The PDK used here is ASAP7 with modified .lib files: the timing, capacitance and power values were changed, while the .lef, .gds and wire RC files are unchanged. All results below are for the modified .lib, and differ from what the original PDK gives.

File: src/rtl/float_pack.sv
// Shared float format for the LM32 coprocessor datapath plus the multiplier's state
// encoding and helpers.
package float_pack;

    localparam int Ne   = 8;
    localparam int Nm   = 23;
    localparam int BIAS = 2**(Ne-1) - 1;

    typedef struct packed {
        logic          s;
        logic [Ne-1:0] e;
        logic [Nm-1:0] m;
    } float;

    typedef enum logic [1:0] {IDLE, MUL, NORM, DONE} fmul_state_t;

    // Denormals are flushed, so a zero exponent field means the operand is zero.
    function automatic logic float_is_zero(input float f);
        return f.e == '0;
    endfunction

endpackage

File: src/rtl/float_mul_unit_if.sv
// Request/response bundle of float_mul_unit; the unit sits on the slave side.
interface float_mul_unit_if;
    import float_pack::*;

    logic start_i;
    float op1_i;
    float op2_i;
    logic busy_o;
    logic done_o;
    float res_o;

    modport master (output start_i, op1_i, op2_i, input busy_o, done_o, res_o);
    modport slave  (input start_i, op1_i, op2_i, output busy_o, done_o, res_o);

endinterface

File: src/rtl/float_mul_unit_mant_shift_add_mul.sv
// Unsigned W x W iterative shift-add multiplier: one partial product per cycle after load_i,
// done_o marks the last step, prod_o is complete the cycle after.
module mant_shift_add_mul #(
    parameter int W = 24
) (
    input  logic           clk_i,
    input  logic           rst_i,
    input  logic           load_i,
    input  logic [W-1:0]   a_i,
    input  logic [W-1:0]   b_i,
    output logic           done_o,
    output logic [2*W-1:0] prod_o
);
    localparam int CW = $clog2(W);
    localparam logic [CW-1:0] CNT_LAST = CW'(W - 1);

    logic [W-1:0]  mcand_q;
    logic [2*W:0]  preg_q, preg_d;
    logic [CW-1:0] cnt_q;
    logic          run_q;
    logic [W:0]    upper;

    // Upper half accumulates, lower half holds the not-yet-consumed multiplier bits.
    always_comb begin
        upper  = preg_q[2*W:W] + (preg_q[0] ? {1'b0, mcand_q} : '0);
        preg_d = {upper, preg_q[W-1:0]} >> 1;
    end

    always_ff @(posedge clk_i) begin
        if (rst_i) begin
            mcand_q <= '0;
            preg_q  <= '0;
            cnt_q   <= '0;
            run_q   <= 1'b0;
        end else if (load_i) begin
            mcand_q <= a_i;
            preg_q  <= {{(W+1){1'b0}}, b_i};
            cnt_q   <= '0;
            run_q   <= 1'b1;
        end else if (run_q) begin
            preg_q <= preg_d;
            if (cnt_q == CNT_LAST) begin
                run_q <= 1'b0;
            end else begin
                cnt_q <= cnt_q + 1'b1;
            end
        end
    end

    assign done_o = run_q && (cnt_q == CNT_LAST);
    assign prod_o = preg_q[2*W-1:0];

endmodule

File: src/rtl/float_mul_unit.sv
// Iterative float multiplier: FSM, exponent path and normalization around mant_shift_add_mul.
// Define FLOAT_MUL_ROUND_EN for round-to-nearest-even; otherwise the mantissa is truncated.
module float_mul_unit
    import float_pack::*;
(
    input  logic            clk_i,
    input  logic            rst_i,
    float_mul_unit_if.slave bus
);
    localparam logic [1:0] ST_IDLE = IDLE;
    localparam logic [1:0] ST_MUL  = MUL;
    localparam logic [1:0] ST_NORM = NORM;
    localparam logic [1:0] ST_DONE = DONE;

    localparam int PW = 2*Nm + 2;
    localparam logic signed [Ne+1:0] BIAS_W  = (Ne+2)'(BIAS);
    localparam logic signed [Ne+1:0] EXP_MAX = (Ne+2)'(2**Ne - 1);
    localparam logic signed [Ne+1:0] EXP_ONE = (Ne+2)'(1);

    logic [1:0]           state_q, state_d;
    logic                 sign_q, zero_q;
    logic [Ne-1:0]        expA_q, expB_q;
    float                 res_q, res_d;
    logic                 accept, mulDone;
    logic [PW-1:0]        prod, prodN;
    logic signed [Ne+1:0] expSum, expNorm, expFinal;
    logic [Nm-1:0]        mantFinal;
    logic                 unusedBits;
`ifdef FLOAT_MUL_ROUND_EN
    logic                 roundUp, carry;
`endif

    assign accept = (state_q == ST_IDLE) && bus.start_i;

    mant_shift_add_mul #(.W(Nm + 1)) u_mul (
        .clk_i  (clk_i),
        .rst_i  (rst_i),
        .load_i (accept),
        .a_i    ({1'b1, bus.op1_i.m}),
        .b_i    ({1'b1, bus.op2_i.m}),
        .done_o (mulDone),
        .prod_o (prod)
    );

    always_comb begin
        state_d = state_q;
        case (state_q)
            ST_IDLE: if (bus.start_i) state_d = ST_MUL;
            ST_MUL:  if (mulDone) state_d = ST_NORM;
            ST_NORM: state_d = ST_DONE;
            default: state_d = ST_IDLE;
        endcase
    end

    // The product of two [1,2) mantissas is in [1,4); left-align so the leading one is the MSB.
    always_comb begin
        expSum    = $signed({2'b00, expA_q}) + $signed({2'b00, expB_q}) - BIAS_W;
        expNorm   = expSum + $signed({{(Ne+1){1'b0}}, prod[PW-1]});
        prodN     = prod[PW-1] ? prod : (prod << 1);
        mantFinal = prodN[PW-2 -: Nm];
        expFinal  = expNorm;
`ifdef FLOAT_MUL_ROUND_EN
        roundUp            = prodN[Nm] && ((|prodN[Nm-1:0]) || mantFinal[0]);
        {carry, mantFinal} = {1'b0, mantFinal} + (Nm+1)'(roundUp);
        if (carry) begin
            expFinal = expNorm + EXP_ONE;
        end
        unusedBits = prodN[PW-1];
`else
        unusedBits = prodN[PW-1] | (|prodN[Nm:0]);
`endif
    end

    // Zero operands win over overflow, which wins over underflow; the sign survives all three.
    always_comb begin
        res_d.s = sign_q;
        res_d.e = '0;
        res_d.m = '0;
        if (!zero_q) begin
            if (expFinal >= EXP_MAX) begin
                res_d.e = '1;
            end else if (!expFinal[Ne+1] && (expFinal != '0)) begin
                res_d.e = expFinal[Ne-1:0];
                res_d.m = mantFinal;
            end
        end
    end

    always_ff @(posedge clk_i) begin
        if (rst_i) begin
            state_q <= ST_IDLE;
            res_q   <= '0;
            sign_q  <= 1'b0;
            zero_q  <= 1'b0;
            expA_q  <= '0;
            expB_q  <= '0;
        end else begin
            state_q <= state_d;
            if (accept) begin
                sign_q <= bus.op1_i.s ^ bus.op2_i.s;
                zero_q <= float_is_zero(bus.op1_i) || float_is_zero(bus.op2_i);
                expA_q <= bus.op1_i.e;
                expB_q <= bus.op2_i.e;
            end
            if (state_q == ST_NORM) begin
                res_q <= res_d;
            end
        end
    end

    assign bus.busy_o = (state_q != ST_IDLE);
    assign bus.done_o = (state_q == ST_DONE);
    assign bus.res_o  = res_q;

endmodule

File: src/flat_wrapper.sv
// flat-port wrapper written by rule: the top's interface ports become plain ports
module float_mul_unit_flat import float_pack::*;
  (clk_i, rst_i, bus_start_i, bus_op1_i, bus_op2_i, bus_busy_o, bus_done_o, bus_res_o);
  float_mul_unit_if bus_i ();
  input  logic clk_i;
  input  logic rst_i;
  input wire logic [$bits(bus_i.start_i)-1:0] bus_start_i;
  input wire logic [$bits(bus_i.op1_i)-1:0] bus_op1_i;
  input wire logic [$bits(bus_i.op2_i)-1:0] bus_op2_i;
  output wire logic [$bits(bus_i.busy_o)-1:0] bus_busy_o;
  output wire logic [$bits(bus_i.done_o)-1:0] bus_done_o;
  output wire logic [$bits(bus_i.res_o)-1:0] bus_res_o;
  assign bus_i.start_i = bus_start_i;
  assign bus_i.op1_i = bus_op1_i;
  assign bus_i.op2_i = bus_op2_i;
  assign bus_busy_o = bus_i.busy_o;
  assign bus_done_o = bus_i.done_o;
  assign bus_res_o = bus_i.res_o;
  float_mul_unit u_core (.clk_i(clk_i), .rst_i(rst_i), .bus(bus_i));
endmodule
File: config.mk
export PLATFORM = asap7
export DESIGN_NAME = float_mul_unit_flat
export DESIGN_NICKNAME = d
export VERILOG_FILES = /design/src/rtl/float_pack.sv /design/src/rtl/float_mul_unit_if.sv /design/src/rtl/float_mul_unit_mant_shift_add_mul.sv /design/src/rtl/float_mul_unit.sv /design/src/flat_wrapper.sv
export SDC_FILE = /design/constraint.sdc
export NUM_CORES = 1
export LEC_CHECK = 0
export ABC_AREA = 1
export BC_NLDM_LIB_FILES = /design/modified/asap7sc7p5t_AO_RVT_FF_nldm_211120.lib /design/modified/asap7sc7p5t_INVBUF_RVT_FF_nldm_220122.lib /design/modified/asap7sc7p5t_OA_RVT_FF_nldm_211120.lib /design/modified/asap7sc7p5t_SIMPLE_RVT_FF_nldm_211120.lib /design/modified/asap7sc7p5t_SEQ_RVT_FF_nldm_220123.lib
export BUFFER_PORTS_ARGS = -buffer_cell BUFx2_ASAP7_75t_R
export CAP_MARGIN = 20
export CORE_ASPECT_RATIO = 0.5
export CORE_MARGIN = 1
export CORE_UTILIZATION = 60
export CORNER = BC
export DETAILED_ROUTE_END_ITERATION = 8
export PLACE_DENSITY = 0.83
export RECOVER_POWER = 50
export SYNTH_ARGS = -nofsm -noshare
export SYNTH_HDL_FRONTEND = slang
export SYNTH_SLANG_ARGS = --single-unit
File: constraint.sdc
# times in ps, capacitances in fF
create_clock -name clk_i -period 483 [get_ports clk_i]
set_clock_uncertainty 15 [all_clocks]
set_input_delay 24.15 -clock clk_i [delete_from_list [all_inputs] [get_ports clk_i]]
set_output_delay 24.15 -clock clk_i [all_outputs]
set_load 2 [all_outputs]
File: asap7_excerpts/config.mk
# Excerpt of asap7/config.mk
# A value set with ?= is a default, which the design's own settings replace.
export DONT_USE_CELLS          = *x1p*_ASAP7* *xp*_ASAP7*
export DONT_USE_CELLS          += SDF* ICG*
export PLACE_DENSITY ?= 0.60
export MIN_ROUTING_LAYER       ?= M2
export MIN_CLK_ROUTING_LAYER   ?= M4
export MAX_ROUTING_LAYER       ?= M7
File: asap7_excerpts/tech.lef
# Excerpt of asap7/lef/asap7_tech_1x_201209.lef
LAYER M1
  TYPE ROUTING ;
  DIRECTION VERTICAL ;
  PITCH 0.036 ;
  WIDTH 0.018 ;
END M1
LAYER M2
  TYPE ROUTING ;
  DIRECTION HORIZONTAL ;
  WIDTH 0.018 ;
  PITCH 0.045 0.036 ;
END M2
LAYER M3
  TYPE ROUTING ;
  DIRECTION VERTICAL ;
  PITCH 0.036 ;
  WIDTH 0.018 ;
END M3
LAYER M4
  TYPE ROUTING ;
  DIRECTION HORIZONTAL ;
  PITCH 0.048 ;
  WIDTH 0.024 ;
END M4
LAYER M5
  TYPE ROUTING ;
  DIRECTION VERTICAL ;
  PITCH 0.048 ;
  WIDTH 0.024 ;
END M5
LAYER M6
  TYPE ROUTING ;
  DIRECTION HORIZONTAL ;
  PITCH 0.064 ;
  WIDTH 0.032 ;
END M6
LAYER M7
  TYPE ROUTING ;
  DIRECTION VERTICAL ;
  PITCH 0.064 ;
  WIDTH 0.032 ;
  TYPE ROUTING ;
  DIRECTION VERTICAL ;
END M7
# Excerpt of asap7/lef/asap7sc7p5t_28_R_1x_220121a.lef
SITE asap7sc7p5t
  CLASS CORE ;
  SIZE 0.054 BY 0.270 ;
END asap7sc7p5t
File: asap7_excerpts/setRC.tcl
# Excerpt of asap7/setRC.tcl
# Resistance in kohm and capacitance in fF, per um of wire. Final timing uses extracted values instead.
set_layer_rc -layer M2 -resistance 4.62311E-02 -capacitance 1.84542E-01
set_layer_rc -layer M3 -resistance 3.63251E-02 -capacitance 1.53955E-01
set_layer_rc -layer M4 -resistance 2.03083E-02 -capacitance 1.89434E-01
set_layer_rc -layer M5 -resistance 1.93005E-02 -capacitance 1.71593E-01
set_layer_rc -layer M6 -resistance 1.18619E-02 -capacitance 1.76146E-01
set_layer_rc -layer M7 -resistance 1.25311E-02 -capacitance 1.47030E-01
set_wire_rc -signal -resistance 3.23151E-02 -capacitance 1.73323E-01
set_wire_rc -clock -resistance 5.13971E-02 -capacitance 1.44549E-01
File: asap7_excerpts/modified/cells.lib
/* modified .lib (not the original values) */
/* An excerpt, not the whole library; the values are the modified ones that the flow read. Cells:
   for some kinds of gate, the type with the most instances after synthesis of the first run. It
   also covers part of the worst setup path after synthesis of the first run. Some of that path's
   arcs have their delay table, with only the index points near the path's slews and loads. Of an
   arc's conditions, only those that set its delay on the path are kept. The other tables are
   samples, cut to their first index points. All files have the units and conditions of the first.
   Everything else is left out. */
/* /design/modified/asap7sc7p5t_AO_RVT_FF_nldm_211120.lib (modified) */
library (asap7sc7p5t_AO_RVT_FF_nldm_211120) {
  delay_model : table_lookup;
  capacitive_load_unit (1,ff);
  leakage_power_unit : "1pW";
  time_unit : "1ps";
  voltage_unit : "1V";
  nom_voltage : 0.77;
  lu_table_template (delay_template_7x7_x1) {
    variable_1 : input_net_transition;
    variable_2 : total_output_net_capacitance;
  }
  power_lut_template (power_template_7x7_x1) {
    variable_1 : input_transition_time;
    variable_2 : total_output_net_capacitance;
  }
  cell (AO21x1_ASAP7_75t_R) {
    area : 0.08748;
    leakage_power () {
      value : 39.3672;
    }
    pin (Y) {
      direction : output;
      function : "(A1 * A2) + (B)";
      max_capacitance : 46.08;
      internal_power () {
        related_pin : "B";
        when : "(!A1 * !A2)";
        rise_power (power_template_7x7_x1) {
          index_1 ("5, 10");
          index_2 ("0.72, 1.44, 2.88");
          values ( \
            "0.0984048, 0.103034, 0.107049", \
            "0.0936798, 0.0974892, 0.101645" \
          );
        }
      }
    }
    pin (A1) {
      direction : input;
      capacitance : 0.632408;
    }
    pin (A2) {
      direction : input;
      capacitance : 0.646856;
    }
    pin (B) {
      direction : input;
      capacitance : 0.647152;
    }
  }
  cell (AOI21x1_ASAP7_75t_R) {
    area : 0.11664;
    pin (Y) {
      direction : output;
      function : "(!A1 * !B) + (!A2 * !B)";
      max_capacitance : 23.04;
      timing () {
        related_pin : "A2";
        timing_sense : negative_unate;
        timing_type : combinational;
        cell_rise (delay_template_7x7_x1) {
          index_1 ("20, 40, 80");
          index_2 ("1.44, 2.88, 5.76");
          values ( \
            "11.6162, 15.2542, 21.9701", \
            "14.404, 18.6373, 26.1384", \
            "18.5148, 23.8117, 32.7845" \
          );
        }
      }
    }
    pin (A1) {
      direction : input;
      capacitance : 1.26459;
    }
    pin (A2) {
      direction : input;
      capacitance : 1.11157;
    }
    pin (B) {
      direction : input;
      capacitance : 1.26645;
    }
  }
}
/* /design/modified/asap7sc7p5t_INVBUF_RVT_FF_nldm_220122.lib (modified) */
library (asap7sc7p5t_INVBUF_RVT_FF_nldm_211120) {
  lu_table_template (delay_template_7x7_x1) {
    variable_1 : input_net_transition;
    variable_2 : total_output_net_capacitance;
  }
  cell (BUFx2_ASAP7_75t_R) {
    area : 0.0729;
    leakage_power () {
      value : 35.6612;
    }
    pin (Y) {
      direction : output;
      function : "A";
      max_capacitance : 92.16;
    }
    pin (A) {
      direction : input;
      capacitance : 0.54819;
    }
  }
  cell (BUFx6f_ASAP7_75t_R) {
    area : 0.1458;
    pin (Y) {
      direction : output;
      function : "A";
      max_capacitance : 184.32;
      timing () {
        related_pin : "A";
        timing_sense : positive_unate;
        timing_type : combinational;
        cell_fall (delay_template_7x7_x1) {
          index_1 ("40, 80");
          index_2 ("2.88, 5.76, 11.52, 23.04");
          values ( \
            "33.3675, 36.144, 40.6816, 48.608", \
            "43.2741, 46.2933, 51.1733, 59.377" \
          );
        }
      }
    }
    pin (A) {
      direction : input;
      capacitance : 1.2665;
    }
  }
  cell (INVx1_ASAP7_75t_R) {
    area : 0.04374;
    leakage_power () {
      value : 12.068;
    }
    pin (Y) {
      direction : output;
      function : "!A";
      max_capacitance : 46.08;
    }
    pin (A) {
      direction : input;
      capacitance : 0.717902;
    }
  }
  cell (INVx2_ASAP7_75t_R) {
    area : 0.05832;
    pin (Y) {
      direction : output;
      function : "!A";
      max_capacitance : 92.16;
      timing () {
        related_pin : "A";
        timing_sense : negative_unate;
        timing_type : combinational;
        cell_fall (delay_template_7x7_x1) {
          index_1 ("20, 40, 80");
          index_2 ("1.44, 2.88, 5.76");
          values ( \
            "7.51979, 10.5348, 15.1416", \
            "9.4371, 13.5117, 19.6627", \
            "11.66, 17.0656, 25.2408" \
          );
        }
      }
    }
    pin (A) {
      direction : input;
      capacitance : 1.38647;
    }
  }
}
/* /design/modified/asap7sc7p5t_OA_RVT_FF_nldm_211120.lib (modified) */
library (asap7sc7p5t_OA_RVT_FF_nldm_211120) {
  lu_table_template (delay_template_7x7_x1) {
    variable_1 : input_net_transition;
    variable_2 : total_output_net_capacitance;
  }
  cell (OA21x2_ASAP7_75t_R) {
    area : 0.10206;
    leakage_power () {
      value : 85.243;
    }
    pin (Y) {
      direction : output;
      function : "(A1 * B) + (A2 * B)";
      max_capacitance : 92.16;
      timing () {
        related_pin : "A1";
        timing_sense : positive_unate;
        timing_type : combinational;
        cell_rise (delay_template_7x7_x1) {
          index_1 ("5, 10");
          index_2 ("1.44, 2.88");
          values ( \
            "15.1489, 17.6", \
            "16.5644, 19.0161" \
          );
        }
      }
    }
    pin (A1) {
      direction : input;
      capacitance : 0.834782;
    }
    pin (A2) {
      direction : input;
      capacitance : 0.875462;
    }
    pin (B) {
      direction : input;
      capacitance : 0.859033;
    }
  }
}
/* /design/modified/asap7sc7p5t_SIMPLE_RVT_FF_nldm_211120.lib (modified) */
library (asap7sc7p5t_SIMPLE_RVT_FF_nldm_250407) {
  lu_table_template (delay_template_7x7) {
    variable_1 : input_net_transition;
    variable_2 : total_output_net_capacitance;
  }
  power_lut_template (power_template_7x7) {
    variable_1 : input_transition_time;
    variable_2 : total_output_net_capacitance;
  }
  cell (AND2x2_ASAP7_75t_R) {
    area : 0.08748;
    cell_leakage_power : 46.6086;
    leakage_power () {
      value : 46.6086;
    }
    pin (Y) {
      direction : output;
      function : "(A * B)";
      max_capacitance : 92.16;
      timing () {
        related_pin : "A";
        timing_sense : positive_unate;
        timing_type : combinational;
        cell_rise (delay_template_7x7) {
          index_1 ("5, 10");
          index_2 ("1.44, 2.88");
          values ( \
            "18.0316, 21.1191", \
            "19.2351, 22.3197" \
          );
        }
      }
    }
    pin (A) {
      direction : input;
      capacitance : 0.644701;
    }
    pin (B) {
      direction : input;
      capacitance : 0.657793;
    }
  }
  cell (FAx1_ASAP7_75t_R) {
    area : 0.20412;
    cell_leakage_power : 63.9892;
    leakage_power () {
      value : 63.9892;
    }
    pin (CON) {
      direction : output;
      function : "(!A * !B) + (!A * !CI) + (!B * !CI)";
      max_capacitance : 46.08;
      timing () {
        related_pin : "B";
        timing_sense : negative_unate;
        timing_type : combinational;
        when : "(!A * CI)";
        cell_rise (delay_template_7x7) {
          index_1 ("20, 40");
          index_2 ("1.44, 2.88, 5.76");
          values ( \
            "37.5139, 49.8098, 73.9062", \
            "47.1339, 59.9257, 84.1072" \
          );
        }
      }
    }
    pin (SN) {
      direction : output;
      function : "(A * B * !CI) + (A * !B * CI) + (!A * B * CI) + (!A * !B * !CI)";
      max_capacitance : 46.08;
    }
    pin (A) {
      direction : input;
      capacitance : 2.63583;
    }
    pin (B) {
      direction : input;
      capacitance : 2.89215;
    }
    pin (CI) {
      direction : input;
      capacitance : 2.13016;
    }
  }
  cell (NAND2x1_ASAP7_75t_R) {
    area : 0.08748;
    cell_leakage_power : 31.3998;
    leakage_power () {
      value : 31.3998;
    }
    pin (Y) {
      direction : output;
      function : "(!A) + (!B)";
      max_capacitance : 46.08;
    }
    pin (A) {
      direction : input;
      capacitance : 1.45662;
    }
    pin (B) {
      direction : input;
      capacitance : 1.45874;
    }
  }
  cell (NAND2x2_ASAP7_75t_R) {
    area : 0.1458;
    pin (Y) {
      direction : output;
      function : "(!A) + (!B)";
      max_capacitance : 92.16;
      timing () {
        related_pin : "A";
        timing_sense : negative_unate;
        timing_type : combinational;
        cell_rise (delay_template_7x7) {
          index_1 ("10, 20, 40");
          index_2 ("2.88, 5.76");
          values ( \
            "11.2647, 15.1667", \
            "14.5084, 18.5792", \
            "19.3072, 24.6157" \
          );
        }
      }
    }
    pin (A) {
      direction : input;
      capacitance : 2.83377;
    }
    pin (B) {
      direction : input;
      capacitance : 2.99938;
    }
  }
  cell (NOR2x1_ASAP7_75t_R) {
    area : 0.08748;
    cell_leakage_power : 32.111;
    leakage_power () {
      value : 32.111;
    }
    pin (Y) {
      direction : output;
      function : "(!A * !B)";
      max_capacitance : 46.08;
      timing () {
        related_pin : "A";
        timing_sense : negative_unate;
        timing_type : combinational;
        cell_rise (delay_template_7x7) {
          index_1 ("5, 10, 20");
          index_2 ("1.44, 2.88");
          values ( \
            "8.7756, 12.5136", \
            "10.0696, 13.8263", \
            "12.0373, 16.2116" \
          );
        }
      }
      internal_power () {
        related_pin : "B";
        rise_power (power_template_7x7) {
          index_1 ("5, 10");
          index_2 ("0.72, 1.44, 2.88");
          values ( \
            "0.54781, 0.56047, 0.570652", \
            "0.533735, 0.544234, 0.55807" \
          );
        }
      }
    }
    pin (A) {
      direction : input;
      capacitance : 1.01318;
    }
    pin (B) {
      direction : input;
      capacitance : 1.0269;
    }
  }
  cell (OR4x1_ASAP7_75t_R) {
    area : 0.10206;
    cell_leakage_power : 31.4134;
    leakage_power () {
      value : 31.4134;
    }
    pin (Y) {
      direction : output;
      function : "(A) + (B) + (C) + (D)";
      max_capacitance : 46.08;
      timing () {
        related_pin : "A";
        timing_sense : positive_unate;
        timing_type : combinational;
        cell_rise (delay_template_7x7) {
          index_1 ("5, 10, 20");
          index_2 ("0.72, 1.44");
          values ( \
            "12.8884, 15.5496", \
            "14.73, 17.3943", \
            "17.2685, 19.9859" \
          );
        }
      }
    }
    pin (A) {
      direction : input;
      capacitance : 0.768608;
    }
    pin (B) {
      direction : input;
      capacitance : 0.717965;
    }
    pin (C) {
      direction : input;
      capacitance : 0.716431;
    }
    pin (D) {
      direction : input;
      capacitance : 0.737618;
    }
  }
  cell (XOR2x2_ASAP7_75t_R) {
    area : 0.16038;
    cell_leakage_power : 63.088;
    leakage_power () {
      value : 63.088;
    }
    pin (Y) {
      direction : output;
      function : "(A * !B) + (!A * B)";
      max_capacitance : 92.16;
      timing () {
        related_pin : "A";
        timing_sense : non_unate;
        timing_type : combinational;
        cell_rise (delay_template_7x7) {
          index_1 ("5, 10");
          index_2 ("1.44, 2.88, 5.76");
          values ( \
            "31.6857, 35.2319, 41.2686", \
            "33.6984, 37.2503, 43.2857" \
          );
        }
      }
    }
    pin (A) {
      direction : input;
      capacitance : 1.07549;
    }
    pin (B) {
      direction : input;
      capacitance : 1.16828;
    }
  }
}
/* /design/modified/asap7sc7p5t_SEQ_RVT_FF_nldm_220123.lib (modified) */
library (asap7sc7p5t_SEQ_RVT_FF_nldm_220123) {
  lu_table_template (delay_template_7x7) {
    variable_1 : input_net_transition;
    variable_2 : total_output_net_capacitance;
  }
  power_lut_template (passive_power_template_7x1) {
    variable_1 : input_transition_time;
  }
  cell (DFFHQNx1_ASAP7_75t_R) {
    area : 0.2916;
    leakage_power () {
      value : 66.3071;
    }
    pin (QN) {
      direction : output;
      function : "IQN";
      max_capacitance : 46.08;
      timing () {
        related_pin : "CLK";
        timing_sense : non_unate;
        timing_type : rising_edge;
        cell_rise (delay_template_7x7) {
          index_1 ("5, 10");
          index_2 ("1.44, 2.88, 5.76");
          values ( \
            "35.2319, 40.4063, 49.067", \
            "36.6883, 41.8686, 50.5488" \
          );
        }
      }
    }
    pin (CLK) {
      direction : input;
      capacitance : 0.480249;
      internal_power () {
        when : "(!D * !QN)";
        fall_power (passive_power_template_7x1) {
          index_1 ("5, 10");
          values ( \
            "0.832129, 0.825412" \
          );
        }
      }
    }
    pin (D) {
      direction : input;
      capacitance : 0.571642;
    }
    ff (IQN,IQNN) {
      clocked_on : "CLK";
      next_state : "!D";
    }
  }
}
The following results are with the modified .lib, not the original.
Word-level counts from Yosys, hierarchy flattened --
Index checks and enable logic that the tools add are counted. W data, S select, Z words.
Storage, ports and cells: logic and storage cells 55, input port bits 67, output and inout bits 34, bits in registers 130
Cells by class: reduce and logical (&&, ||, !) cells 14, $add $sub $neg 5, equal/unequal tests 6, bitwise operators 2, mux-type cells 14, order comparisons 1
Operator list (count):
- $mux W24 | 3
- $mux W31 | 2
- $mux W47 | 1
- $add A24 B24 Y25 | 1
- $mux W23 | 1
- $logic_not A8 Y1 | 2
- $add A10 B2 Y10 | 1
- $ge A10 B9 Y1 const B | 1
- $reduce_bool A10 Y1 | 1
- $sub A10 B8 Y10 const B | 1
- $add A8 B8 Y9 | 1
- $mux W8 | 1
- $pmux W2 S3 | 1
- $add A5 B1 Y5 const B | 1
- $eq A5 B5 Y1 const B | 1
- $eq A2 B2 Y1 const B | 2
- $mux W2 | 2
- $reduce_and A2 Y1 | 2
- $reduce_bool A2 Y1 | 2
- $logic_and A1 B1 Y1 | 3
- $mux W1 | 3
- $eq A2 B1 Y1 const B | 1
- $logic_not A2 Y1 | 1
- $ne A2 B1 Y1 const B | 1
- other kinds (6) | 6

Logic depth before layout (Yosys ltp) --
Gate-level depths: netlist of the first run.
depth after elaboration 8, gate-level depth with buffers 16, mapped depth without buffers 16

By module --
From an unflattened synthesis of the first run, not the netlist that was laid out.
Unflattened totals: cells, all modules 1207, area total of the unflattened synthesis 139.516 um2
Modules (own cells, without submodules):
- mant_shift_add_mul | seq. area each 22.745 um2, times used 1, cells each 723, area each 82.333 um2
- float_mul_unit | seq. area each 15.163 um2, times used 1, cells each 484, area each 57.183 um2

Worst setup path after synthesis of the first run --
No wires, ideal clock.
path kind register -> register, start register u_core.expA_q[1], end register u_core.res_q, in the netlist u_core.bus.res_o[19], setup time 11.7 ps, arrival 380.0 ps, required time 456.3 ps, period minus slack after synthesis 406.8 ps, slack 76.2 ps, cell stages (with the launch flop) 17, buffers on the path 1, path through DFFHQNx1 INVx1 FAx1 INVx1 AOI211x1 NOR2x2 NOR2x2 NOR2x2 NAND2x2 INVx2 NOR2x1 NOR2x1 NOR2x1 AOI211x1 BUFx6f AOI21x1 NOR2x2
Between the ends: longest elaborated chain between the ends 8, elaborated cells between the ends (all ways) 10, classes of those cells 3 x add/sub; 1 x order compare; 3 x mux; 3 x reduce/logical
RTL lines:
- start: declaration | line float_mul_unit.sv:22 | logic [Ne-1:0] expA_q, expB_q;
- start signal: assignment | line float_mul_unit.sv:102 | expA_q <= bus.op1_i.e;
- $add A8 B8 Y9 * | line float_mul_unit.sv:57 | expSum = $signed({2'b00, expA_q}) + $signed({2'b00, expB_q}) - BIAS_W;
- $sub A10 B8 Y10 * | line float_mul_unit.sv:57
- $add A10 B2 Y10 * | line float_mul_unit.sv:58 | expNorm = expSum + $signed({{(Ne+1){1'b0}}, prod[PW-1]});
- parallel branches: the longest is 3 deep, another holds $ge A10 B9 Y1
- $mux W23 * | line float_mul_unit.sv:80 | if (expFinal >= EXP_MAX) begin
- $mux W31 * | line float_mul_unit.sv:79 | if (!zero_q) begin
- end signal: assignment | line float_mul_unit.sv:106 | res_q <= res_d;
- end: declaration | line float_mul_unit.sv:23 | float res_q, res_d;
Every way passes the cells marked *. A chain may end at the register's enable or synchronous reset.

Final worst setup path of the first run --
start register u_core.expA_q[1], end register u_core.res_q, in the netlist u_core.bus.res_o[12]
Same word-level chain as after synthesis.

The excerpt's cells in the synthesized netlist of the first run --
Instances and area:
- INVx1 | count 199, area 8.704 um2
- NOR2x1 | count 161, area 14.084 um2
- DFFHQNx1 | count 130, area 37.908 um2
- AO21x1 | count 127, area 11.110 um2
- AOI21x1 | count 91, area 10.614 um2
- AND2x2 | count 56, area 4.899 um2
- BUFx2 | count 48, area 3.499 um2
- NAND2x1 | count 43, area 3.762 um2
- OA21x2 | count 42, area 4.287 um2
- XOR2x2 | count 17, area 2.726 um2
- BUFx6f | count 4, area 0.583 um2
- OR4x1 | count 4, area 0.408 um2
- NAND2x2 | count 3, area 0.437 um2
- INVx2 | count 3, area 0.175 um2
- FAx1 | count 2, area 0.408 um2
- other types (17) | count 164, area 19.537 um2
- all cells | count 1094, area 123.143 um2

Worst setup path after synthesis of the first run, arc by arc --
No wires, ideal clock.
Start of the path: path kind register -> register, launch clock arrival 0.0 ps
Arcs:
- DFFHQNx1 | arc CLK to QN, transitions rise to rise, input slew 0.0 ps, fanout 4, load 4.38 fF, arc delay 43.4 ps, arrival at the output 43.4 ps
- INVx1 | arc A to Y, transitions rise to fall, input slew 32.5 ps, fanout 2, load 3.32 fF, arc delay 19.6 ps, arrival at the output 63.0 ps
- FAx1 | arc B to CON, transitions fall to rise, input slew 24.8 ps, fanout 3, load 3.25 fF, arc delay 55.3 ps, arrival at the output 118.3 ps
- INVx1 | arc A to Y, transitions rise to fall, input slew 85.9 ps, fanout 3, load 3.54 fF, arc delay 29.2 ps, arrival at the output 147.5 ps
- AOI211x1 | arc A2 to Y, transitions fall to rise, input slew 37.4 ps, fanout 3, load 4.74 fF, arc delay 27.7 ps, arrival at the output 175.2 ps
- NOR2x2 | arc B to Y, transitions rise to fall, input slew 43.8 ps, fanout 6, load 7.01 fF, arc delay 22.6 ps, arrival at the output 197.8 ps
- NOR2x2 | arc B to Y, transitions fall to rise, input slew 27.3 ps, fanout 1, load 2.07 fF, arc delay 11.5 ps, arrival at the output 209.3 ps
- NOR2x2 | arc B to Y, transitions rise to fall, input slew 14.8 ps, fanout 2, load 4.16 fF, arc delay 12.0 ps, arrival at the output 221.3 ps
- NAND2x2 | arc A to Y, transitions fall to rise, input slew 18.6 ps, fanout 4, load 5.69 fF, arc delay 18.0 ps, arrival at the output 239.3 ps
- INVx2 | arc A to Y, transitions rise to fall, input slew 23.6 ps, fanout 2, load 2.14 fF, arc delay 9.4 ps, arrival at the output 248.7 ps
- NOR2x1 | arc B to Y, transitions fall to rise, input slew 11.3 ps, fanout 1, load 1.03 fF, arc delay 8.5 ps, arrival at the output 257.2 ps
- NOR2x1 | arc B to Y, transitions rise to fall, input slew 11.2 ps, fanout 2, load 2.67 fF, arc delay 12.4 ps, arrival at the output 269.6 ps
- NOR2x1 | arc A to Y, transitions fall to rise, input slew 18.2 ps, fanout 2, load 2.17 fF, arc delay 13.8 ps, arrival at the output 283.4 ps
- AOI211x1 | arc A1 to Y, transitions rise to fall, input slew 17.3 ps, fanout 5, load 5.86 fF, arc delay 31.4 ps, arrival at the output 314.7 ps
- BUFx6f | arc A to Y, transitions fall to fall, input slew 56.1 ps, fanout 10, load 11.12 fF, arc delay 44.6 ps, arrival at the output 359.3 ps
- AOI21x1 | arc A2 to Y, transitions fall to rise, input slew 23.0 ps, fanout 1, load 2.07 fF, arc delay 13.7 ps, arrival at the output 373.0 ps
- NOR2x2 | arc B to Y, transitions rise to fall, input slew 17.8 ps, fanout 1, load 0.57 fF, arc delay 7.1 ps, arrival at the output 380.0 ps
End of the path: arrival 380.0 ps, required time 456.3 ps, slack 76.2 ps

The following results are with the modified .lib, not the original.
==> results.py, run 1 <==
metrics = {
    "cts": {
        "cts_inserted_buffers": 17,
        "cts_hold_buf": 241,
        "cts_tree": "done",
        "post-cts-setup-buffers": 0,
        "cts_root_buffer": "BUFx4",
        "clock_latency_ps": 103,
        "cts_resized": 0,
        "path_clk_slew_ps": 19,
        "cts_sinks": 130,
        "htreeDepth": 4,
        "max-clock-path-buffers": 2,
    },
    "drt": {
        "wire_per_inst_um": 1.81,
        "wl_mm": 2.70,
        "drtIter0Drc": 174,
        "ant_nets": 0,
        "drc": 0,
        "num_vias": 10300,
        "post_drt_via_cell_ratio": 6.85,
        "first_pass_iters": 4,
    },
    "placed_design": {
        "dp_slack_ps": 57.2,
        "dpl_cell_area_sq_um": 129,
        "place_congestion": 0.565,
        "placed_cells": 1225,
        "hpwl_mm": 1.69,
        "numPortBuffers": 100,
    },
    "power_and_ir_drop": {
        "ir_worst_vdd_mv": 4.40,
        "p_leak_nw": 46.4,
        "powerDensity_nw_per_um2": 8630,
    },
    "synthesis": {
        "ys_warn_count": 1,
        "synthCells": 1094,
        "mappedNetlistArea_sq_um": 123,
        "synth_nets": 1163,
        "async_flop_share_pct": 0,
        "yosysTopAreaCell": "DFFHQNx1",
        "synth-seq-area-share_pct": 30.8,
        "ys_ff_latch": 130,
        "synth_top_cell_area_share_pct": 30.8,
        "ys.flop_type": "DFFHQNx1",
        "syn_area_per_cell_sq_um": 0.113,
        "synth_area_leaders": "DFFHQNx1, NOR2x1, AO21x1, AOI21x1, INVx1",
        "yosysUniqueCellTypes": 32,
    },
    "status": {
        "status": "complete, no violations",
    },
    "floorplanning": {
        "dieArea_sq_um": 270,
        "placeableCoreArea_sq_um": 202,
        "initial_core_util_pct": 61.0,
        "fp.dieW_um": 22.3,
        "die_y_um": 12.1,
        "ios": 101,
        "rows": 37,
    },
    "timing": {
        "timing.fmax_mhz": 2320,
        "worstMarginPinSlew_ps": 237,
        "post-route-period-util_pct": 89.2,
        "slew_viol_final": 0,
        "rsz0062_at_grt": "false",
        "setup_slack_ps": 52.2,
        "fin_crit_ps": 431,
        "setup_viol": 0,
        "timing.slew.headroom_pct": 25.8,
        "finalHoldViolCount": 0,
        "fin_setup_tns_ps": 0,
    },
    "global_routing": {
        "grt_overflow_total": 0,
        "grt_max_degree": 44,
        "grt_pass1_vias": 9945,
        "grt_pass1_wl_mm": 4.49,
        "grtUsageTotal_pct": 12.5,
    },
    "setup_path": {
        "arrival_ps": 505,
        "setup.worst_path.start_class": "flop",
        "crit_fanout": 23,
        "crit_required_ps": 557,
        "end_kind": "flop",
        "worstSetupPathType": "flop to flop",
    },
    "final_layout": {
        "final_cell_count_no_fill": 1498,
        "drive_above_1_share_pct": 37.0,
        "finalNetCount": 1480,
        "final_common_cell": "BUFx2",
        "fillers": 966,
        "final_cell_mix": "BUFx2, INVx1, NOR2x1",
        "antenna_cells": 0,
        "areaGrowthSynthToFinish_pct": 23.5,
        "final_cell_area_sq_um": 152,
    },
    "flow_run": {
        "max_cap_violations": 0,
    },
    "worst_hold_path": {
        "hold_path.class": "input pin to flop",
    },
}
[flip-flops by register name, summed over array words and instances (netlist names)]
| name | count |
|---|---|
| u_core.bus.res_o | 32 |
| u_core.u_mul.preg_q | 48 |
| u_core.u_mul.run_q | 1 |
| u_core.zero_q | 1 |
| u_core.state_q | 2 |
| u_core.u_mul.cnt_q | 5 |
| u_core.expB_q | 8 |
| u_core.u_mul.mcand_q | 24 |
| u_core.sign_q | 1 |
| u_core.expA_q | 8 |
[critical path, cell delays in order, from the launching register on]
cell and delay (ps):
DFFHQNx1 49, INVx1 24, FAx1 50, INVx1 33, AOI211x1 36, NOR2x2 26, NOR2x2 13, NOR2x2 13
NAND2x2 13, NOR2x2 12, NAND2x2 11, NOR2x2 18, NOR2x2 13, AOI211x1 13, BUFx6f 42, AOI21x1 12
NOR2x1 9
[layout make-up]
class,instances,area [sq um],share of cell area [%]
inverter,203,8.95,5.89
clock inverter,5,0.423,0.278
tap,74,2.16,1.42
sequential,130,37.9,24.9
clock buffer,27,4.86,3.19
multi-input combinational,708,72.1,47.4
timing repair buffer,351,25.7,16.9
[layer usage]
layer | global-route usage, % | vias up | share of wire, % | wire length (um)
M1 | - | 4139 | - | -
M2 | 27.0 | 5423 | 36 | 984
M3 | 27.1 | 600 | 51 | 1380
M4 | 3.27 | 97 | 10 | 273
M5 | 2.87 | 2 | 2.4 | 65
M6 | 0 | 2 | 0 | 0
M7 | 0.171 | - | 0.15 | 4
[report_power, final]
group	internal, W	total (W)	leakage, nW	switching (W)
Sequential	0.000505	0.000529	9.35	0.0000239
Combinational	0.000134	0.000309	35.1	0.000175
Clock	0.000309	0.000475	1.95	0.000166
[path summary, 6_finish.rpt]
| path | start | endpoint | slack, ps | cells after the start |
|---|---|---|---|---|
| hold / removal | bus_op1_i[2] | u_core.u_mul.mcand_q[2] | 4 | 6 |
| setup reg to reg | u_core.expA_q[1] | u_core.bus.res_o[12] | 52 | 16 |
| setup / recovery | u_core.expA_q[1] | u_core.bus.res_o[12] | 52 | 16 |
| hold reg to reg | u_core.bus.res_o[23] | u_core.bus.res_o[23] | 28 | 2 |
[per-stage QoR]
| step | utilization [%] | power, W | hold slack, ps |
|---|---|---|---|
| after floorplan | - | 0.000770 | 11.0 |
| after global placement | 64.1 | 0.000795 | 27.5 |
| after detailed placement | 64.1 | 0.000798 | 27.3 |
| after CTS | 75.4 | 0.00131 | 0.217 |
| after global routing | 75.4 | 0.00134 | 0.296 |
| final | 75.4 | 0.00131 | 3.76 |
[cell usage after synthesis (8+ instances only)]
| library cell | count |
|---|---|
| AOI21x1 | 91 |
| AO21x1 | 127 |
| AND3x1 | 53 |
| NAND2x1 | 43 |
| AOI211x1 | 8 |
| NOR2x2 | 14 |
| XOR2x2 | 17 |
| OAI21x1 | 25 |
| AND2x2 | 56 |
| OA21x2 | 42 |
| AO22x1 | 42 |
| INVx1 | 199 |
| BUFx2 | 48 |
| DFFHQNx1 | 130 |
| NOR2x1 | 161 |
[cells by family (layout without fill, tap and decap cells)]
logic type	after synthesis	in the layout	share of synthesized area [%]
AOI/OAI and AO/OA	343	343	30.0
adders and majority gates	2	2	0.332
DFF	130	130	30.8
xor gates and xnor gates	21	21	2.74
and+or+nand+nor	342	342	25.4
buffers and inverters	256	586	10.7
(Power assumes the default switching activity.)
==> run 2: changes to the inputs <==
Settings changed: PLACE_DENSITY 0.83 to 0.82, SETUP_SLACK_MARGIN set to 5.0, SLEW_MARGIN set to 10, SYNTH_HIERARCHICAL set to 1, SYNTH_MINIMUM_KEEP_SIZE set to 0.
The following results are with the modified .lib, not the original.
==> run 2 against run 1 <==
  * The run now ends with slew limit unresolved
  * First-iteration DRC count is 2.3% lower
  * Via count up 10%
  * Non-clock buffer count fell by 2
  * Sequential power is 0.9% higher
  * Worst hold slack better by 1.8 ps
  * Area after synthesis up 13%
  * Sequential share of layout area is 2.4 points lower
  * Critical path type unchanged
  * Critical endpoint is now u_core/bus.res_o[2]
  * Largest cell class unchanged
==> results.py, run 2 <==
metrics = {
    "drt": {
        "first_pass_iters": 4,
        "wl_mm": 3.14,
        "drc": 0,
        "ant_nets": 0,
        "drtIter0Drc": 170,
        "num_vias": 11300,
        "post_drt_via_cell_ratio": 7.08,
        "wire_per_inst_um": 1.96,
    },
    "status": {
        "status": "finished, violations left",
        "violations": "slew limit",
    },
    "power_and_ir_drop": {
        "ir_worst_vdd_mv": 7.43,
        "swShare_pct": 29.2,
        "power_frac_seq_pct": 33.9,
        "power_switching_w": 0.000461,
        "powerDensity_nw_per_um2": 9380,
        "clkPwrFrac_pct": 42.5,
        "p_int_w": 0.00112,
        "p_leak_nw": 52.1,
        "comb_power_share_pct": 23.6,
    },
    "final_layout": {
        "drive_above_1_share_pct": 40.0,
        "final_cell_mix": "BUFx2, INVx1, DFFHQNx1",
        "finalNetCount": 1577,
        "areaGrowthSynthToFinish_pct": 20.6,
        "largest_register_ff_count": 48,
        "final_common_cell": "BUFx2",
        "final_cell_area_sq_um": 168,
        "fillers": 1082,
        "regMostFlops": "u_core/u_mul/preg_q",
        "antenna_cells": 0,
    },
    "setup_path": {
        "worstSetupPathType": "flop to flop",
        "crit_path_start": "u_core/expA_q[1]",
        "end_kind": "flop",
        "reg2reg_slack_ps": 45,
        "cp_num_buf_inv": 3,
        "crit_fanout": 23,
        "arrival_ps": 503,
        "worstRegToRegCells": 14,
        "reg2reg_to": "u_core/bus.res_o[2]",
        "critical_path.max_stage_delay_ps": 87,
        "cp_slowest_cell": "FAx1",
        "worstSetupEndpoint": "u_core/bus.res_o[2]",
        "crit_chain": "INVx1 -> NOR2x1 -> NOR2x1 -> FAx1 -> INVx1 -> NOR2x1 -> NAND2x1 -> AOI21x1 -> NAND2x1 -> NOR3x2 -> AOI21x1 -> BUFx6f -> NAND3x1 -> AOI21x1",
        "setup.worst_path.start_class": "flop",
        "cp_num_cells": 14,
        "crit_family": "simple AND/OR/NAND/NOR gates",
        "worstReg2RegStart": "u_core/expA_q[1]",
        "crit_required_ps": 548,
    },
    "timing": {
        "fin_setup_tns_ps": 0,
        "timing.fmax_mhz": 2280,
        "post-route-period-util_pct": 90.6,
        "setup_viol": 0,
        "fin_crit_ps": 438,
        "worstMarginPinSlew_ps": 322,
        "finalHoldViolCount": 0,
        "timing.slew.headroom_pct": -0.704,
        "slew_viol_final": 39,
        "rsz0062_at_grt": "false",
    },
    "cts": {
        "max-clock-path-buffers": 2,
        "clock_latency_ps": 98,
        "post-cts-setup-buffers": 0,
        "cts_tree": "done",
        "htreeDepth": 4,
        "cts_sinks": 130,
        "path_clk_slew_ps": 16,
        "cts_inserted_buffers": 17,
        "cts_root_buffer": "BUFx8",
    },
    "floorplanning": {
        "placeableCoreArea_sq_um": 226,
        "ios": 101,
        "rows": 39,
        "initial_core_util_pct": 61.6,
        "dieArea_sq_um": 301,
        "fp.dieW_um": 23.6,
        "die_y_um": 12.8,
    },
    "worst_hold_path": {
        "hold_path.class": "input pin to flop",
    },
    "synthesis": {
        "syn_area_per_cell_sq_um": 0.116,
        "synthCells": 1207,
        "synth_most_common_cell": "INVx1",
        "async_flop_share_pct": 0,
        "ys_ff_latch": 130,
        "ys_warn_count": 34,
        "synth_top_cell_area_share_pct": 27.2,
        "ys.flop_type": "DFFHQNx1",
        "mappedNetlistArea_sq_um": 140,
        "yosysTopAreaCell": "DFFHQNx1",
        "synth_area_leaders": "DFFHQNx1, AOI21x1, NOR2x1, AO21x1, NAND2x1",
        "yosysUniqueCellTypes": 41,
        "ys_top_cells_by_count": "INVx1, DFFHQNx1, NOR2x1, AOI21x1, AO21x1",
        "synth-seq-area-share_pct": 27.2,
    },
    "global_routing": {
        "grtUsageTotal_pct": 12.7,
        "grt_pass1_wl_mm": 5.02,
        "grt_max_degree": 50,
        "grt_pass1_vias": 10700,
        "grt_overflow_total": 0,
    },
    "flow_run": {
        "max_cap_violations": 0,
    },
    "placed_design": {
        "dpl_cell_area_sq_um": 144,
        "numPortBuffers": 100,
        "place_congestion": 0.586,
        "hpwl_mm": 2.10,
    },
}
[run 2: kinds of logic (layout without fill, tap and decap cells)]
group,Yosys count,in the layout,share of synthesized area (%)
xor gates and xnor gates,24,24,2.80
DFF,130,130,27.2
and+or+nand+nor,375,375,26.8
buffers and inverters,269,583,11.3
adders and majority gates,1,1,0.146
AOI/OAI and AO/OA,407,407,31.7
other,1,2,0.0314
[run 2: worst register-to-register path: cells and delay by family, from the launching register on]
kind	cells	stage delay, ps
AOI/OAI and AO/OA	3	31
adders and majority gates	1	87
buffers and inverters	3	107
DFF	1	55
and+or+nand+nor	7	127
[run 2: worst min-delay path by stage]
stage                              from                       end  slack (ps)  depth (start not counted)
after CTS                 bus_op2_i[31]             u_core/sign_q           1                          5
final                     bus_op2_i[31]             u_core/sign_q           6                          5
after floorplan           bus_op1_i[22]  u_core/u_mul/mcand_q[22]          14                          1
after detailed placement  u_core/zero_q             u_core/zero_q          25                          1
after global placement    u_core/zero_q             u_core/zero_q          24                          1
after global routing      bus_op2_i[31]             u_core/sign_q           1                          5
[run 2: layout make-up]
class / count / area, sq um / share of cell area (%)
inverters: 202 / 9.03 / 5.36
clock buffers: 22 / 6.77 / 4.02
well taps: 78 / 2.27 / 1.35
repair buffers: 349 / 25.7 / 15.3
multi-input cells: 807 / 85.6 / 50.9
tie cells: 2 / 0.0875 / 0.0520
flip-flops and latches: 130 / 37.9 / 22.5
clock inverters: 10 / 0.860 / 0.511
[run 2: per-layer routing]
metal  global-route usage (%)  up-vias  wire [um]
M5                       3.18        2         97
M3                       27.2      711       1590
M7                          0        -          0
M4                       3.18      132        287
M6                          0        0          0
M1                          -     4499          -
M2                       28.3     5977       1170
[run 2: per-stage QoR]
stage / std cells / setup WS, ps / hold slack [ps] / power (W) / util [%]
floorplan: 1208 / 66.2 / 14.1 / 0.000847 / -
CTS: 1600 / 50.7 / 1.45 / 0.00157 / 74.4
global route: 1600 / 29.0 / 1.42 / 0.00161 / 74.4
finish: 1600 / 45.2 / 5.60 / 0.00158 / 74.4
global placement: 1332 / 66.5 / 24.2 / 0.000859 / 63.5
detailed placement: 1332 / 60.2 / 25.3 / 0.000864 / 63.5
[run 2: timing repair]
| item | in CTS | in global routing |
|---|---|---|
| resized for setup | 0 | 0 |
| hold buffers | 236 | 0 |
| setup endpoints to repair | 0 | 0 |
| endpoints found under the hold margin | 79 | 0 |
[run 2: power groups by stage]
stage               clock (W)  combinational, W  sequential [W]
floorplan                   0          0.000307        0.000540
global placement            0          0.000310        0.000549
detailed placement          0          0.000314        0.000550
CTS                  0.000671          0.000367        0.000534
global route         0.000689          0.000387        0.000535
finish               0.000671          0.000373        0.000534
